===== src/rtl/adsr_envelope.sv =====
// ADSR envelope generator with an optional one-shot AD mode.
// The level moves only on strobe cycles; gate edges are detected against a registered copy of gate.
module adsr_envelope #(
    parameter int W           = 16,
    parameter bit RETRIG_ZERO = 1'b0
) (
    input  logic         clk,
    input  logic         reset_n,
    input  logic         gate,
    input  logic         strobe,
    input  logic         mode,
    input  logic [W-1:0] attack_inc,
    input  logic [W-1:0] decay_inc,
    input  logic [W-1:0] sustain_level,
    input  logic [W-1:0] release_inc,
    output logic [W-1:0] level,
    output logic [2:0]   state,
    output logic         active,
    output logic         eoc
);
    localparam logic [W-1:0] OUT_MAX = {1'b0, {(W-1){1'b1}}};

    typedef enum logic [2:0] {
        IDLE    = 3'd0,
        ATTACK  = 3'd1,
        DECAY   = 3'd2,
        SUSTAIN = 3'd3,
        RELEASE = 3'd4
    } env_state_t;

    env_state_t        cur_state;
    env_state_t        next_state;
    logic [W-1:0]      next_level;
    logic              gate_q;
    logic              mode_q;
    logic              next_mode;
    logic              next_eoc;
    logic              trigger;
    logic              release_ev;
    logic [W-1:0]      sustain_clamped;
    logic [W-1:0]      decay_target;
    logic [W:0]        attack_sum;
    logic signed [W:0] decay_diff;
    logic signed [W:0] release_diff;

    assign trigger    = gate & ~gate_q;
    assign release_ev = ~gate & gate_q;

    // Sums and differences are one bit wider than the level so overshoot is caught before it can wrap.
    assign sustain_clamped = (sustain_level > OUT_MAX) ? OUT_MAX : sustain_level;
    assign decay_target    = mode_q ? '0 : sustain_clamped;
    assign attack_sum      = {1'b0, level} + {1'b0, attack_inc};
    assign decay_diff      = $signed({1'b0, level}) - $signed({1'b0, decay_inc});
    assign release_diff    = $signed({1'b0, level}) - $signed({1'b0, release_inc});

    always_comb begin
        next_state = cur_state;
        next_level = level;
        next_mode  = mode_q;
        next_eoc   = 1'b0;
        if (trigger) begin
            next_state = ATTACK;
            next_mode  = mode;
            if (RETRIG_ZERO) begin
                next_level = '0;
            end
        end else if (release_ev && !mode_q &&
                     (cur_state == ATTACK || cur_state == DECAY || cur_state == SUSTAIN)) begin
            next_state = RELEASE;
        end else if (strobe) begin
            case (cur_state)
                ATTACK: begin
                    if (attack_sum >= {1'b0, OUT_MAX}) begin
                        next_level = OUT_MAX;
                        next_state = DECAY;
                    end else begin
                        next_level = attack_sum[W-1:0];
                    end
                end
                DECAY: begin
                    if (decay_diff <= $signed({1'b0, decay_target})) begin
                        next_level = decay_target;
                        next_state = mode_q ? IDLE : SUSTAIN;
                        next_eoc   = mode_q;
                    end else begin
                        next_level = decay_diff[W-1:0];
                    end
                end
                SUSTAIN: begin
                    next_level = sustain_clamped;
                end
                RELEASE: begin
                    if (release_diff <= $signed({(W+1){1'b0}})) begin
                        next_level = '0;
                        next_state = IDLE;
                        next_eoc   = 1'b1;
                    end else begin
                        next_level = release_diff[W-1:0];
                    end
                end
                default: begin
                    next_state = IDLE;
                    next_level = '0;
                end
            endcase
        end
    end

    // active is registered from next_state so that every output changes on the same edge.
    always_ff @(posedge clk or negedge reset_n) begin
        if (!reset_n) begin
            cur_state <= IDLE;
            level     <= '0;
            gate_q    <= 1'b0;
            mode_q    <= 1'b0;
            eoc       <= 1'b0;
            active    <= 1'b0;
        end else begin
            cur_state <= next_state;
            level     <= next_level;
            gate_q    <= gate;
            mode_q    <= next_mode;
            eoc       <= next_eoc;
            active    <= (next_state != IDLE);
        end
    end

    assign state = cur_state;

endmodule


===== config.mk =====
export PLATFORM = ihp-sg13g2
export DESIGN_NAME = adsr_envelope
export DESIGN_NICKNAME = d
export VERILOG_FILES = /design/src/rtl/adsr_envelope.sv
export SDC_FILE = /design/constraint.sdc
export NUM_CORES = 1
export LEC_CHECK = 0
export ABC_AREA = 1
export CAP_MARGIN = 30
export CELL_PAD_IN_SITES_DETAIL_PLACEMENT = 1
export CELL_PAD_IN_SITES_GLOBAL_PLACEMENT = 2
export CORE_AREA = 24 24 190 152
export CTS_BUF_LIST = sg13g2_buf_2
export CTS_CLUSTER_SIZE = 5
export DETAILED_ROUTE_END_ITERATION = 7
export DIE_AREA = 0 0 214 176
export DONT_BUFFER_PORTS = 1
export GPL_ROUTABILITY_DRIVEN = 0
export PLACE_DENSITY = 0.85
export SYNTH_ARGS = -nofsm -noshare
export SYNTH_HDL_FRONTEND = slang
export SYNTH_SLANG_ARGS = --single-unit

===== constraint.sdc =====
create_clock -name clk -period 3.05 [get_ports clk]
set_input_delay 0.4575 -clock clk [delete_from_list [all_inputs] [get_ports clk]]
set_output_delay 0.4575 -clock clk [all_outputs]
set_load 0.01 [all_outputs]

==> flow_summary.toml, run 1 <==
[global_route]
overflow = 0
antenna_found_initial = 0
grt_max_degree = 26
grt_pass1_vias = 5000
grt_pass1_wl_um = 34300
grtUsageTotal_pct = 7.95

[timing]
setup_violations = 0
min_period_ns = 2.74
worst_slack_ns = 0.310
clock_skew_ns = 0.0261
hold_viol_final = 0
slew_headroom_pct = 87.5
tightest_slew_ns = 0.313
fanout_violations = 0
timing.final.crit_share_pct = 89.8
max_freq_ghz = 0.365
drv_slew = 0

[critical_path]
r2r-end = "level[8]$_DFFE_PN0P_"
ff2ff_setup_slack_ns = 0.31
rr_startpoint = "level[0]$_DFFE_PN0P_"
path_class = "flop to flop"
crit_arrival_ns = 2.87
cp-end-kind = "flop"
reg2regPathDepth = 29
critical_path.max_stage_delay_ns = 0.29
cp_max_fo = 8
cp_common_cell = "nand2_2"
critPathSlowestCell = "dfrbpq_2"
critPathRequiredTime_ns = 3.18
worstSetupStartpointType = "flop"

[cts]
cts-hold-fix-buffers = 0
insertion_delay_ns = 0.23
cts_tree = "done"
h-tree-depth = 2
max-clock-path-buffers = 2
numCtsBuffers = 5
cts_root_buf = "buf_2"
clk_pin_slew_ns = 0.10
clkSinkCount = 23

[logic_synthesis]
syn-cell-area_mm2 = 0.00751
synth.mux.area_fraction_pct = 0
synth-warning-count = 1
synth.distinct_cells = 29
synthSimpleGateAreaFrac_pct = 53.2
synth_xor_area_share_pct = 8.70
synth_comb_area_leader = "simple AND/OR/NAND/NOR gates"
yosysSeqAreaShare_pct = 15.0
yosysTopAreaCellShare_pct = 15.0
syn_inst = 761
synth_largest_area_cell = "dfrbpq_1"
avgSynthCellArea_um2 = 9.87
synthTopCellsByArea = "dfrbpq_1, nand2_1, nor2_1, inv_1, nand3_1"
synth_compound_area_share_pct = 11.6
synth_nets = 830
ys_ff_latch = 23

[die]
initial_core_util_pct = 36.4
rows = 33
fp.dieH_um = 176
core_mm2 = 0.0207
dieArea_mm2 = 0.0377
tapCellCount = 0
pin_count = 90
die_w_um = 214

[place]
dp.final_hpwl_um = 19000
place_area_mm2 = 0.00739
place_ws_ns = -0.0293
dp_cells = 760
io_buffers = 0

[pwr]
internal-power_mw = 1.32
power_frac_seq_pct = 24.5
p_switching_mw = 1.48
comb_power_share_pct = 71.2
power.leakage_nw = 752
ir_drop_mv = 3.67
p_sw_share_pct = 52.8
clkPwrFrac_pct = 4.3
power_mw = 2.81
p_per_area_mw_per_mm2 = 375

[route]
wl_per_cell_um = 29.1
drtAntennaViolNets = 0
wl_metal2_um = 11100
first_iter_violations = 225
viasPerCell = 6.08
wl_metal4_um = 288
highest_layer = "Metal5"
dr_wl_metal3_um = 10900
wl_um = 22400
vias = 4680
firstDrtPassIters = 4
drc = 0

[cells_and_area]
n_antenna_cell = 0
nNetsFinal = 840
syn2layout_area_growth_pct = -0.193
drive_gt1_share_pct = 11.0
stdcell_count = 770
final_area_mm2 = 0.00750
post-route-util_pct = 36.3

[status]
outcome = "finished clean"

[min_path]
hold_start = "gate"
holdPathStages = 0
whs_endpoint = "gate_q$_DFF_PN0_"
hp-class = "primary input to flop"

[job]
max-cap-violations = 0
-- power groups by stage --
stage | sequential [mW] | clock [mW] | combinational [mW]
2_1_floorplan | 0.628 | 0 | 1.62
3_3_place_gp | 0.694 | 0 | 1.90
3_5_place_dp | 0.702 | 0 | 1.97
4_1_cts | 0.692 | 0.124 | 1.98
5_1_grt | 0.712 | 0.134 | 2.25
6_report | 0.689 | 0.120 | 2.00
-- area by class of cell --
| cell class | count | area (µm²) |
|---|---|---|
| clock buffer | 5 | 45.4 |
| timing repair buffer | 30 | 232 |
| sequential | 23 | 1130 |
| multi-input combinational | 611 | 5530 |
| clock inverter | 1 | 5.44 |
| fill | 1736 | 13200 |
| inverter | 100 | 546 |
-- kinds of logic after synthesis --
kind of cell	after synthesis
AO/OA/AOI/OAI	94
XOR/XNOR	45
buffers and inverters	127
flip-flops	23
AND/OR/NAND/NOR	472
-- layer usage --
layer	GRT usage (%)	vias up
Metal5	0.0467	-
Metal4	0.0236	5
Metal3	14.0	72
Metal2	18.0	2174
Metal1	-	2429
-- synth_stat cells, drive strengths merged --
cell    number
and3         1
a22oi        8
dfrbpq      23
o21ai       40
inv        100
xor2        15
nand2b      26
and2         2
nand2      186
buf         27
nor4         1
nor2b       23
a21oi       46
nand3       59
xnor2       30
nor3         8
nor2       141
nand3b       2
nand4       23
-- registers in the layout, indices dropped and copies added (netlist names) --
register and count:
active 1, eoc 1, gate_q 1, level 16
mode_q 1, state 3
-- what timing repair did --
item | CTS | global route
setup endpoints to repair | 0 | 15
setup buffers | 0 | 4
gates resized for setup | 0 | 4
-- worst max-delay path by stage --
stage | slack, ns | start | depth (start not counted) | end
floorplan | 0.68 | attack_inc[0] | 27 | level[2]$_DFFE_PN0P_
global route | -0.02 | level[0]$_DFFE_PN0P_ | 29 | level[7]$_DFFE_PN0P_
finish | 0.31 | level[0]$_DFFE_PN0P_ | 29 | level[8]$_DFFE_PN0P_
CTS | 0.05 | level[0]$_DFFE_PN0P_ | 27 | level[6]$_DFFE_PN0P_
detailed placement | -0.03 | attack_inc[0] | 27 | level[6]$_DFFE_PN0P_
global placement | 0.002 | attack_inc[0] | 27 | level[6]$_DFFE_PN0P_
-- metrics by stage --
stage,hold slack [ns],setup TNS [ns]
6_report,0.257,0
3_3_place_gp,0.307,0
2_1_floorplan,0.331,0
4_1_cts,0.244,0
5_1_grt,0.224,-0.0243
3_5_place_dp,0.309,-0.0302
-- cell usage in the layout (no fill, tap or decap), drive strengths merged --
cell type / synthesis / layout
nor3: 8 / 8
nand2: 186 / 186
dfrbpq: 23 / 23
and2: 2 / 2
nand3: 59 / 59
nor4: 1 / 1
nand4: 23 / 23
o21ai: 40 / 40
a21oi: 46 / 46
nand3b: 2 / 2
and3: 1 / 1
nor2: 141 / 141
buf: 27 / 35
inv: 100 / 101
nor2b: 23 / 23
a22oi: 8 / 8
xor2: 15 / 15
nand2b: 26 / 26
xnor2: 30 / 30
-- worst max-delay path: cells and delay by family (launching register included) --
family | cells | cell delay (ns)
flops | 1 | 0.29
compound gates | 2 | 0.24
simple gates | 23 | 1.63
xor+xnor | 1 | 0.15
buf+inv | 3 | 0.34
Note: power is estimated with default switching activity, not from simulation.
==> run 2, diff against run 1 <==
--- a/config.mk
+++ b/config.mk
@@ -10,7 +10,6 @@
 export CELL_PAD_IN_SITES_DETAIL_PLACEMENT = 1
 export CELL_PAD_IN_SITES_GLOBAL_PLACEMENT = 2
 export CORE_AREA = 24 24 190 152
-export CTS_BUF_LIST = sg13g2_buf_2
 export CTS_CLUSTER_SIZE = 5
 export DETAILED_ROUTE_END_ITERATION = 7
 export DIE_AREA = 0 0 214 176
==> run 2 against run 1 <==
Net effect: clock skew down 0.019 ns; first-iteration DRC count down 17%; via count about the same; sequential share of layout area down 0.16 points; setup slack better by 0.013 ns; power up 4.0%; maximum frequency up 0.47%; clock-buffer cell count unchanged; utilization up 0.39 points; global-route usage about the same; hold slack better by 0.062 ns; largest cell class unchanged; highest routed layer unchanged.
==> flow_summary.toml, run 2 (synthesized netlist as in run 1, its figures left out) <==
[cells_and_area]
multi_input_area_mm2 = 0.00553
final_area_mm2 = 0.00758
stdcell_count = 770
drive_gt1_share_pct = 11.2
n_antenna_cell = 0
nNetsFinal = 840
post-route-util_pct = 36.7
fill_cells = 1730
regMostFlops = "level"
layout_commonest_cell = "nand2_1"
syn2layout_area_growth_pct = 0.870
layout_common_cells = "nand2_1, nor2_1, inv_1, nand3_1, a21oi_1"
largest_reg_flops = 16
seq_area_mm2 = 0.00113

[place]
io_buffers = 0
place_area_mm2 = 0.00739
dp.final_hpwl_um = 19000
dp_cells = 760

[timing]
rsz0062_at_grt = "no"
clock_skew_ns = 0.00686
fanout_violations = 0
setup_violations = 0
max_freq_ghz = 0.367
hold_viol_final = 0
slew_headroom_pct = 87.8
fin_worst_hold_slack_ns = 0.319
drv_slew = 0
tightest_slew_ns = 0.305
timing.final.crit_share_pct = 89.4
min_period_ns = 2.73

[critical_path]
rr_startpoint = "level[0]$_DFFE_PN0P_"
cp_common_cell = "nand2_2"
cp_max_fo = 5
critical_path.max_stage_delay_ns = 0.15
r2r-end = "level[7]$_DFFE_PN0P_"
worstSetupStartpointType = "primary input"
critPathSlowestCell = "o21ai_1"
cp-end-kind = "flop"
crit_arrival_ns = 2.76
reg2regPathDepth = 29
ff2ff_setup_slack_ns = 0.34
crit_start = "attack_inc[0]"
critPathRequiredTime_ns = 3.09
path_class = "primary input to flop"

[global_route]
antenna_found_initial = 0
grt_max_degree = 26
grtUsageTotal_pct = 7.99
grt_pass1_wl_um = 34500
grt_pass1_vias = 5011
overflow = 0

[min_path]
hp-class = "flop to flop"
whs_endpoint = "level[12]$_DFFE_PN0P_"
holdPathStages = 2
hold_start = "level[12]$_DFFE_PN0P_"

[cts]
clk_pin_slew_ns = 0.04
cts_tree = "done"
clkSinkCount = 23
insertion_delay_ns = 0.15
numCtsBuffers = 5
cts-hold-fix-buffers = 0
cts_root_buf = "buf_8"
max-clock-path-buffers = 2
h-tree-depth = 2

[route]
first_iter_violations = 186
viasPerCell = 6.08
vias = 4682
firstDrtPassIters = 4
wl_um = 22400
drc = 0
drtAntennaViolNets = 0
wl_per_cell_um = 29.1

[die]
pin_count = 90
die_w_um = 214
dieArea_mm2 = 0.0377
core_mm2 = 0.0207
tapCellCount = 0
fp.dieH_um = 176
rows = 33
initial_core_util_pct = 36.4

[job]
max-cap-violations = 0

[pwr]
p_per_area_mw_per_mm2 = 385
power.leakage_nw = 750
ir_drop_mv = 3.71
power_mw = 2.92

[status]
outcome = "finished clean"
-- run 2: cell type report --
| cell class | count | area share, % |
|---|---|---|
| clock buffers | 5 | 1.56 |
| clock inverters | 1 | 0.0719 |
| inverters | 100 | 7.21 |
| multi-input cells | 611 | 73.1 |
| flip-flops and latches | 23 | 14.9 |
| repair buffers | 30 | 3.16 |
-- run 2: metal layers --
layer   vias up  GRT usage [%]  wire, µm
Metal1     2430              -         -
Metal2     2182           18.1     11000
Metal3       68           14.1     11000
Metal4        2         0.0118       401
Metal5        -         0.0467        38
-- run 2: power by group --
group          internal [mW]  total (mW)  switching (mW)
sequential             0.557       0.695           0.137
clock                  0.123       0.221          0.0982
combinational          0.740        2.00            1.26
-- run 2: timing repair --
item                                    CTS  global route
setup buffers                             0             4
resized for setup                         0             5
endpoints found under the hold margin     0             0
endpoints found under the setup margin    0            14
-- run 2: stage by stage --
stage	worst slack [ns]	TNS, ns
after floorplan	0.683	0
after global placement	0.00235	0
after detailed placement	-0.0293	-0.0302
after CTS	0.0472	0
after global routing	0.00953	0
final	0.323	0
-- run 2: worst max-delay path by stage --
stage | end | slack [ns] | cells after the start
floorplan | level[2]$_DFFE_PN0P_ | 0.68 | 27
global placement | level[6]$_DFFE_PN0P_ | 0.002 | 27
detailed placement | level[6]$_DFFE_PN0P_ | -0.03 | 27
CTS | level[6]$_DFFE_PN0P_ | 0.05 | 27
global route | level[6]$_DFFE_PN0P_ | 0.01 | 28
finish | level[7]$_DFFE_PN0P_ | 0.32 | 29
-- run 2: critical path, delay by kind of cell --
kind                      cells  cell delay [ns]
and+or+nand+nor              23             1.57
buffers and inverters         3             0.33
AOI/OAI and AO/OA             2             0.24
xor gates and xnor gates      1             0.14
==> run 3, diff against run 2 <==
==> constraint.sdc (replaced) <==
create_clock -name clk -period 3.05 [get_ports clk]
set_input_delay 0.1525 -clock clk [delete_from_list [all_inputs] [get_ports clk]]
set_output_delay 0.1525 -clock clk [all_outputs]
set_load 0.01 [all_outputs]
==> run 3 against run 2 <==
Net effect: final cell count up 0.52%; sequential power down 1%; clock power about the same; setup slack better by 0.039 ns; via count up 0.56%; register-to-register slack better by 0.02 ns; wire length up 0.71%; utilization up 0.11 points; sequential share of layout area down 0.070 points; highest routed layer unchanged.
==> flow_summary.toml, run 3 (synthesized netlist as in run 1, its figures left out) <==
[status]
outcome = "finished clean"

[die]
rows = 33
dieArea_mm2 = 0.0377
tapCellCount = 0
pin_count = 90
core_mm2 = 0.0207
fp.dieH_um = 176
die_w_um = 214
initial_core_util_pct = 36.4

[cts]
numCtsBuffers = 5
cts_tree = "done"
clkSinkCount = 23
cts_root_buf = "buf_8"
max-clock-path-buffers = 2
clk_pin_slew_ns = 0.03
insertion_delay_ns = 0.15
h-tree-depth = 2

[timing]
hold_viol_final = 0
worst_slack_ns = 0.361
timing.final.crit_share_pct = 88.2
max_freq_ghz = 0.372
clock_skew_ns = 0.00516
slew_headroom_pct = 82.4
setup_violations = 0
drv_slew = 0
rsz0062_at_grt = "no"
fanout_violations = 0
setup_tns_ns = 0
min_period_ns = 2.69
tightest_slew_ns = 0.441

[route]
wl_um = 22600
wl_metal4_um = 433
wl_per_cell_um = 29.2
wl_metal2_um = 11100
dr_wl_metal3_um = 11100
viasPerCell = 6.08
firstDrtPassIters = 4
vias = 4708
drc = 0
drtAntennaViolNets = 0
first_iter_violations = 249

[job]
max-cap-violations = 0

[cells_and_area]
drive_gt1_share_pct = 10.7
nNetsFinal = 844
largest_reg_flops = 16
layout_common_cells = "nand2_1, nor2_1, inv_1, nand3_1, a21oi_1"
n_antenna_cell = 0
syn2layout_area_growth_pct = 1.18
layout_commonest_cell = "nand2_1"
post-route-util_pct = 36.8
regMostFlops = "level"

[global_route]
grt_pass1_vias = 5006
antenna_found_initial = 0
grt_pass1_wl_um = 34400
top_usage_layer = "Metal2"
overflow = 0
grt_max_degree = 26
use_metal2_pct = 18.0
grt_util_metal3_pct = 14.3
grtUsageTotal_pct = 7.97
metal4_usage_pct = 0

[pwr]
comb_power_share_pct = 68.9
p_switching_mw = 1.49
p_sw_share_pct = 51.3
internal-power_mw = 1.42
power.leakage_nw = 746
ir_drop_mv = 6.18
power_frac_seq_pct = 23.6
p_per_area_mw_per_mm2 = 383
clkPwrFrac_pct = 7.6

[critical_path]
ff2ff_setup_slack_ns = 0.36
cp-end-kind = "flop"
crit_arrival_ns = 2.72
reg2regPathDepth = 27
worstSetupStartpointType = "flop"
path_class = "flop to flop"
critPathRequiredTime_ns = 3.09
cp_max_fo = 5

[place]
dp.final_hpwl_um = 19300
io_buffers = 0
place_ws_ns = 0.112

[min_path]
holdPathStages = 0
hp-class = "primary input to flop"
-- run 3: changes by cell type in the layout (fill, tap and decap cells not counted) --
cell	previous run	this run
buf_4	2	1
buf_1	24	29
nor4_1	0	1
buf_8	5	6
dfrbpq_2	3	2
nor4_2	1	0
buf_2	4	3
dfrbpq_1	20	21
-- run 3: per-layer routing --
| metal | up-vias | part of all wire, % |
|---|---|---|
| Metal4 | 2 | 1.9 |
| Metal3 | 62 | 49 |
| Metal1 | 2438 | - |
| Metal2 | 2206 | 49 |
| Metal5 | - | 0.022 |
-- run 3: power by group through the flow --
| stage | sequential (mW) | combinational, mW | clock [mW] |
|---|---|---|---|
| 6_report | 0.686 | 2.00 | 0.221 |
| 5_1_grt | 0.709 | 2.25 | 0.241 |
| 4_1_cts | 0.690 | 1.99 | 0.227 |
| 2_1_floorplan | 0.628 | 1.62 | 0 |
| 3_3_place_gp | 0.686 | 1.91 | 0 |
| 3_5_place_dp | 0.693 | 1.98 | 0 |
-- run 3: final timing paths --
check	from	end
max	level[0]$_DFFE_PN0P_	level[11]$_DFFE_PN0P_
min in group asynchronous	reset_n	level[13]$_DFFE_PN0P_
min reg2reg	level[12]$_DFFE_PN0P_	level[12]$_DFFE_PN0P_
max in group asynchronous	reset_n	eoc$_DFF_PN0_
max reg2reg	level[0]$_DFFE_PN0P_	level[11]$_DFFE_PN0P_
min	gate	gate_q$_DFF_PN0_
-- run 3: per-stage QoR --
step / instances / power [mW] / instance area [µm²] / hold WS (ns)
finish: 774 / 2.91 / 7600 / 0.0350
global route: 774 / 3.21 / 7600 / 0.0167
global placement: 760 / 2.60 / 7400 / 0.185
floorplan: 761 / 2.25 / 7510 / 0.185
detailed placement: 760 / 2.67 / 7400 / 0.185
CTS: 766 / 2.91 / 7530 / 0.0235
-- run 3: layout make-up --
type	count	area (µm²)
Fill cell	1741	13100
Multi-Input combinational cell	611	5520
Sequential cell	23	1130
Inverter	100	546
Timing Repair Buffer	34	276
Clock buffer	5	118
Clock inverter	1	5.44
-- run 3: worst max-delay path: stages, from the launching register on --
cell	delay [ns]
dfrbpq_1	0.24
nand2_2	0.08
o21ai_1	0.15
nand2_1	0.08
o21ai_1	0.09
nand2_2	0.08
nand2_2	0.06
nand2_2	0.06
nand2_2	0.06
nand3_1	0.12
nand2b_2	0.06
nand3_1	0.14
nand2b_2	0.06
nand3_1	0.13
nand2_2	0.06
nand3_1	0.10
nand2_1	0.07
nand2_2	0.06
xnor2_1	0.14
nand2_2	0.05
nand2_2	0.06
nand2_2	0.05
nand2_2	0.08
buf_2	0.16
nor2_2	0.08
nand3_1	0.12
nor2_1	0.08
nor2_1	0.04
-- run 3: repair_timing --
item	4_1_cts	5_1_grt
setup buffers	0	8
setup endpoints to repair	0	15
hold buffers	0	0
gates resized for setup	0	3
